## src/rtl/instr_sequencer.sv

```systemverilog
// instr_sequencer -- fetch/decode/execute controller for the 16-bit CPU.
//
// Fetches one instruction word per FETCH over a req/ack read port, holds it
// in ir, drives the ALU opcode/operand-select fields straight from ir and
// strobes the register-file write in EXEC of ALU-class instructions.
//
// Ports:
//   clk, reset            clock, synchronous active-high reset
//   mem_rd/mem_addr       read request (FETCH only) / address (= pc)
//   mem_ack/mem_rdata     read acknowledge and instruction word
//   instr_bit_15          ir[15]      (ALU opcode msb)
//   instr_bit_12_11       ir[12:11]   (ALU opcode lsbs)
//   rs_sel / rm_sel       ir[10:8] / ir[7:5]
//   N                     immediate {8'h00, ir[7:0]}
//   reg_we                register-file write strobe
//   pc, halted            program counter, HLT executed
//   retired               retired-instruction count (INSTR_SEQUENCER_RETIRED_EN)
//
// Optional feature macro: INSTR_SEQUENCER_RETIRED_EN adds the retired port.
module instr_sequencer #(
  parameter logic [15:0] RESET_PC = 16'h0000
) (
  input  logic        clk,
  input  logic        reset,
  output logic        mem_rd,
  output logic [15:0] mem_addr,
  input  logic        mem_ack,
  input  logic [15:0] mem_rdata,
  output logic        instr_bit_15,
  output logic [1:0]  instr_bit_12_11,
  output logic [2:0]  rs_sel,
  output logic [2:0]  rm_sel,
  output logic [15:0] N,
  output logic        reg_we,
  output logic [15:0] pc,
  output logic        halted
`ifdef INSTR_SEQUENCER_RETIRED_EN
  ,
  output logic [15:0] retired
`endif
);

  typedef enum logic [1:0] {S_FETCH, S_DECODE, S_EXEC, S_HALT} state_e;

  state_e      state_q, state_d;
  logic [15:0] pc_q, pc_d;
  logic [15:0] ir_q, ir_d;
  logic        mem_rd_q, mem_rd_d;
  logic        reg_we_q, reg_we_d;
  logic        halted_q, halted_d;
`ifdef INSTR_SEQUENCER_RETIRED_EN
  logic [15:0] ret_q, ret_d;
`endif

  always_comb begin
    state_d = state_q;
    pc_d    = pc_q;
    ir_d    = ir_q;
`ifdef INSTR_SEQUENCER_RETIRED_EN
    ret_d   = ret_q;
`endif
    case (state_q)
      S_FETCH: begin
        if (mem_ack) begin
          ir_d    = mem_rdata;
          pc_d    = pc_q + 16'd1;
          state_d = S_DECODE;
        end
      end
      S_DECODE: begin
        if (ir_q[14:13] == 2'b11) begin
          state_d = S_HALT;
`ifdef INSTR_SEQUENCER_RETIRED_EN
          ret_d   = ret_q + 16'd1;   // HLT retires on entering HALT
`endif
        end else begin
          state_d = S_EXEC;
        end
      end
      S_EXEC: begin
        // JMP target replaces the increment taken in FETCH
        if (ir_q[14:13] == 2'b10) pc_d = {8'h00, ir_q[7:0]};
        state_d = S_FETCH;
`ifdef INSTR_SEQUENCER_RETIRED_EN
        ret_d   = ret_q + 16'd1;
`endif
      end
      default: state_d = S_HALT;
    endcase
    // Outputs are registered from the next-state decode
    mem_rd_d = (state_d == S_FETCH);
    halted_d = (state_d == S_HALT);
    reg_we_d = (state_d == S_EXEC) && (ir_d[14:13] == 2'b00);
  end

  always_ff @(posedge clk) begin
    if (reset) begin
      state_q  <= S_FETCH;
      pc_q     <= RESET_PC;
      ir_q     <= 16'h0000;
      mem_rd_q <= 1'b1;
      reg_we_q <= 1'b0;
      halted_q <= 1'b0;
`ifdef INSTR_SEQUENCER_RETIRED_EN
      ret_q    <= 16'h0000;
`endif
    end else begin
      state_q  <= state_d;
      pc_q     <= pc_d;
      ir_q     <= ir_d;
      mem_rd_q <= mem_rd_d;
      reg_we_q <= reg_we_d;
      halted_q <= halted_d;
`ifdef INSTR_SEQUENCER_RETIRED_EN
      ret_q    <= ret_d;
`endif
    end
  end

  assign mem_rd          = mem_rd_q;
  assign mem_addr        = pc_q;
  assign pc              = pc_q;
  assign halted          = halted_q;
  // A reset arriving in EXEC wins over the pending write at that edge
  assign reg_we          = reg_we_q & ~reset;
  assign instr_bit_15    = ir_q[15];
  assign instr_bit_12_11 = ir_q[12:11];
  assign rs_sel          = ir_q[10:8];
  assign rm_sel          = ir_q[7:5];
  assign N               = {8'h00, ir_q[7:0]};
`ifdef INSTR_SEQUENCER_RETIRED_EN
  assign retired         = ret_q;
`endif

endmodule

```

## config.mk

```make
export PLATFORM = asap7
export DESIGN_NAME = instr_sequencer
export DESIGN_NICKNAME = d
export VERILOG_FILES = /design/src/rtl/instr_sequencer.sv
export SDC_FILE = /design/constraint.sdc
export NUM_CORES = 1
export LEC_CHECK = 0
export ABC_AREA = 0
export BUFFER_PORTS_ARGS = -buffer_cell BUFx2_ASAP7_75t_R
export CAP_MARGIN = 0
export CORE_ASPECT_RATIO = 0.8
export CORE_MARGIN = 0.75
export CORE_UTILIZATION = 45
export CORNER = TC
export CTS_CLUSTER_DIAMETER = 30
export CTS_CLUSTER_SIZE = 25
export DETAILED_ROUTE_END_ITERATION = 8
export PLACE_DENSITY_LB_ADDON = 0.2
export SLEW_MARGIN = 25
export SYNTH_ARGS = -nofsm -noshare
export SYNTH_HDL_FRONTEND = slang
export SYNTH_SLANG_ARGS = --single-unit
export TNS_END_PERCENT = 100
```

## constraint.sdc

```tcl
# times in ps, capacitances in fF
create_clock -name clk -period 270 [get_ports clk]
set_input_delay 54 -clock clk [delete_from_list [all_inputs] [get_ports clk]]
set_output_delay 54 -clock clk [all_outputs]
set_load 0.5 [all_outputs]
```

==> results of run 1 <==
==> through the flow <==
stage / instances / util (%) / power, uW
after floorplan: 251 / - / 241.9
after CTS: 345 / 54.10 / 342.1
after global routing: 346 / 54.24 / 350.8
after global placement: 337 / 52.96 / 253.7
final: 346 / 54.24 / 340.8
after detailed placement: 337 / 52.96 / 253.9
==> layout make-up <==
cell class | count | area [sq um]
flip-flops and latches | 37 | 10.79
tie cells | 8 | 0.3499
multi-input cells | 118 | 12.25
fillers | 386 | 28.45
repair buffers | 85 | 6.415
clock buffers | 6 | 0.5686
clock inverters | 2 | 0.1458
well taps | 52 | 1.516
inverters | 38 | 1.691
==> cells in the final DEF (no fill, tap or decap), types with 7 or more instances in the layout <==
cell type / n
BUFx2: 75
DFFHQNx1: 37
INVx1: 36
OR3x1: 28
OA211x2: 18
BUFx3: 15
AO21x1: 9
AND2x2: 8
TIELOx1: 8
OAI21x1: 7
AO32x1: 7
==> kinds of logic after synthesis <==
group / after synthesis / synth area share [%]
AOI/OAI and AO/OA: 53 / 21.36
other: 1 / 0.1533
and+or+nand+nor: 61 / 19.21
DFF: 37 / 37.81
buffers and inverters: 88 / 19.11
xor gates and xnor gates: 4 / 2.351
==> registers in the layout, indices dropped and copies added, names as in the netlist <==
register,flops
reg_we_q,1
mem_rd,1
ir_q,16
state_q,2
halted,1
mem_addr,16
==> synth_stat cells <==
cell | number | area share, %
BUFx2 | 46 | 12
DFFHQNx1 | 37 | 38
INVx1 | 36 | 5.5
OR3x1 | 28 | 8.6
OA211x2 | 18 | 7.4
AO21x1 | 9 | 2.8
AND2x2 | 8 | 2.5
AO32x1 | 7 | 2.9
OAI21x1 | 7 | 2.9
OR2x2 | 6 | 1.8
AOI21x1 | 5 | 2.0
NAND2x1 | 5 | 1.5
AND3x2 | 4 | 1.4
NOR2x1 | 4 | 1.2
OA21x2 | 4 | 1.4
BUFx3 | 3 | 0.92
OR4x1 | 3 | 1.1
AOI211x1 | 2 | 1.2
INVx2 | 2 | 0.41
XNOR2x1 | 2 | 1.2
XNOR2x2 | 2 | 1.1
AND3x1 | 1 | 0.31
AND4x1 | 1 | 0.36
AO211x2 | 1 | 0.82
BUFx6f | 1 | 0.51
OR5x1 | 1 | 0.41
TIELOx1 | 1 | 0.15
==> report_power, final <==
group	switching (uW)	total (uW)	internal, uW
clock	57.2	94.6	37.4
combinational	32.8	66.9	34.1
sequential	5.21	179	174
total	95.1	341	246
==> layer usage <==
layer	track usage [%]	up-vias	share of wire, %
M1	-	860	-
M2	17.55	1109	44
M3	12.44	130	42
M4	3.397	48	8.8
M5	3.040	0	5.0
M6	0	0	0
M7	0	-	0
==> final timing paths <==
| check | endpoint | slack [ps] | depth (start not counted) |
|---|---|---|---|
| max | mem_addr[13] | 14 | 5 |
| min | mem_addr[0] | 14 | 2 |
| max reg2reg | mem_addr[13] | 14 | 5 |
| min reg2reg | mem_addr[0] | 64 | 2 |
==> worst max-delay path, cell delays in order, from the launching register on <==
cell and delay, ps:
DFFHQNx1 61, OR5x1 60, OR2x2 33, AO211x2 40, OAI21x1 18, AND3x2 29
==> timing repair <==
item,4_1_cts,5_1_grt
setup endpoints to repair,0,4
setup buffers,0,1
hold endpoints to repair,0,0
hold buffers,0,0
==> out/results.tsv, run 1 <==
metric	value	unit
status	finished clean	
cts_sinks	37	
clock_path_buffers	2	
rows	26	
cts_buffers	5	
worstPathRequired	312	ps
period_share	94.64	%
endpoint_kind	flop	
route.vias.total	2147	
ir_drop	0.002396	V
wl_per_cell	1.572	um
crit_type	flop to flop	
diodes	0	
skew	5.740	ps
cts_resized	0	
cts_tree	done	
maxCapViolations	0	
yosysWarnings	1	
avgViaCountPerCell	6.205	
grt_pass1_wl	869	um
reg2reg_from	mem_addr[0]	
rsz0062_at_grt	false	
fin_area	33.72	sq um
ys_seq_elements	37	
synth_cell_type_count	27	
grtUsageTotal	7.391	%
ios	79	
firstDrtPassIters	3	
synth_area_per_cell	0.1169	sq um
wl_m4	48	um
nets	312	
ys_seq_area_share	37.81	%
area_delta_synth_final	18.19	%
die_h	8.622	um
die_x	10.40	um
core_region_area	62.17	sq um
drive_gt1_share	46.94	%
htreeDepth	2	
clock_latency	54	ps
start_util	45.90	%
drt-total-wl	544	um
hpwl	417.4	um
drt-initial-drc-count	43	
postRouteAntennaNets	0	
netlist_area	28.53	sq um
period_needed	255.5	ps
p_per_area	10110	nW/um^2
fin_tns_setup	0	ps
port_buffers	70	
worstMarginPinSlew	65.61	ps
post-place-ws	10.10	ps
dpl-instance-area	32.92	sq um
cp.arrival	298	ps
startpoint_type	flop	
place.gp.congestion	0.5558	
hold_ws	14.15	ps
dieArea	89.69	sq um
overflow	0	
root_buffer	BUFx2	
slew_headroom	79.50	%
setup.worst_path.start	mem_addr[0]	
grt_pass1_vias	2015	
report.final.slew_viol_count	0	
hold_viol	0	
min_from	reset	
power_leakage	0.03240	uW
finalSetupViolCount	0	
drt-m2-wl	239	um
grt_max_degree	23	
fmaxAchievable	3914	MHz
clk_pin_slew_worst_paths	38	ps
hold_class	input port to flop	
netlist_instances	244	
worst_slack	14.49	ps
cp_max_fo	9	
wl_m3	228	um
remaining_drc_errors	0	
Note: power is estimated with default switching activity, not from simulation.
==> run 2: changes to the inputs <==
==> constraint.sdc (replaced) <==
# times in ps, capacitances in fF
create_clock -name clk -period 260 [get_ports clk]
set_input_delay 52 -clock clk [delete_from_list [all_inputs] [get_ports clk]]
set_output_delay 52 -clock clk [all_outputs]
set_load 5 [all_outputs]
==> out/results.tsv, run 2 (synthesis results as in run 1) <==
metric	value	unit
drt-m2-wl	244	um
startpoint_type	flop	
layout_common_cells	75 x BUFx2, 37 x DFFHQNx1, 36 x INVx1, 28 x OR3x1	
cts_sinks	37	
cts_resized	0	
drt-initial-drc-count	59	
hold_class	input port to flop	
ios	79	
htreeDepth	2	
cp_cell_sequence	OR5x1 > OR2x2 > AO211x2 > OAI21x1 > AND3x2	
topRoutingLayerUsed	M5	
rows	26	
status	finished clean	
cp.arrival	288	ps
crit_type	flop to flop	
cp_slowest_stage_delay	60	ps
layout.cells.non_filler	350	
grtUsageTotal	7.451	%
cp_max_fo	5	
area_delta_synth_final	20.24	%
wl_m3	230	um
cts_buffers	5	
route.vias.total	2156	
slew_headroom	79.72	%
final_common_cell	BUFx2	
period_share	95.07	%
period_needed	247.2	ps
cts_tree	done	
grt_pass1_wl	887	um
port_buffers	70	
hold_viol	0	
p_per_area	11240	nW/um^2
root_buffer	BUFx2	
worstMarginPinSlew	64.88	ps
place.gp.congestion	0.5543	
rsz0062_at_grt	false	
power_leakage	0.03322	uW
clk_pin_slew_worst_paths	35	ps
wl_per_cell	1.586	um
diodes	0	
start_util	45.90	%
core_region_area	62.17	sq um
ir_drop	0.002765	V
hpwl	419.1	um
postRouteAntennaNets	0	
firstDrtPassIters	4	
report.final.slew_viol_count	0	
hold_ws	15.53	ps
nets	316	
finalPower	385.5	uW
die_h	8.622	um
overflow	0	
avgViaCountPerCell	6.160	
fin_area	34.31	sq um
grt_pass1_vias	2062	
die_x	10.40	um
dpl.cell_count	340	
drive_gt1_share	47.65	%
skew	4.980	ps
fmaxAchievable	4045	MHz
dieArea	89.69	sq um
grt_max_degree	23	
cp_slowest_cell	DFFHQNx1	
clock_path_buffers	2	
remaining_drc_errors	0	
clock_latency	52	ps
wl_m4	55	um
worstPathRequired	301	ps
maxCapViolations	0	
drt-total-wl	555	um
dpl-instance-area	33.18	sq um
endpoint_kind	flop	
finalSetupViolCount	0	
[run 2: where the power goes]
part           switching, uW  internal (uW)  total, uW  leakage (uW)
clock                   56.1           49.6        106      0.000921
sequential              5.15            181        186       0.00825
combinational           57.3           36.4       93.8        0.0240
total                    119            267        385        0.0332
[run 2: metrics by stage]
stage               setup WS (ps)  TNS, ps  util [%]
CTS                         7.911        0     54.81
floorplan                  0.5204        0         -
global route                2.011        0     55.18
detailed placement        -0.2470  -0.3959     53.38
finish                      12.81        0     55.18
global placement            3.701        0     53.38
[run 2: metal layers]
| layer | vias up | global-route usage [%] |
|---|---|---|
| M6 | 0 | 0 |
| M4 | 47 | 3.084 |
| M2 | 1096 | 17.50 |
| M3 | 142 | 13.17 |
| M7 | - | 0 |
| M5 | 0 | 2.760 |
| M1 | 871 | - |
[run 2: final timing paths]
check	start	slack [ps]	to	cells after the start
worst max-delay path	mem_addr[0]	13	mem_addr[12]	5
worst max register to register	mem_addr[0]	13	mem_addr[12]	5
worst min-delay path	reset	16	mem_addr[0]	2
worst min register to register	ir_q[0]	65	mem_addr[0]	2
[run 2: final cells by class]
class | count | area, sq um
clock buffer | 8 | 0.8019
sequential | 37 | 10.79
fill | 380 | 27.86
tie | 8 | 0.3499
inverter | 38 | 1.691
tap | 52 | 1.516
timing repair buffer | 88 | 6.678
multi-input combinational | 119 | 12.48
[run 2: repair_timing]
action | 4_1_cts | 5_1_grt
hold endpoints to repair | 0 | 0
hold buffers | 0 | 0
endpoints found under the setup margin | 2 | 2
pin swaps | 1 | 0
cloned | 0 | 1
setup buffers | 1 | 0
[run 2: critical path: cells and delay by family, from the launching register on]
| kind | cells | cell delay [ps] |
|---|---|---|
| AND/OR/NAND/NOR | 3 | 123 |
| AO/OA/AOI/OAI | 2 | 52 |
| flip-flops | 1 | 60 |
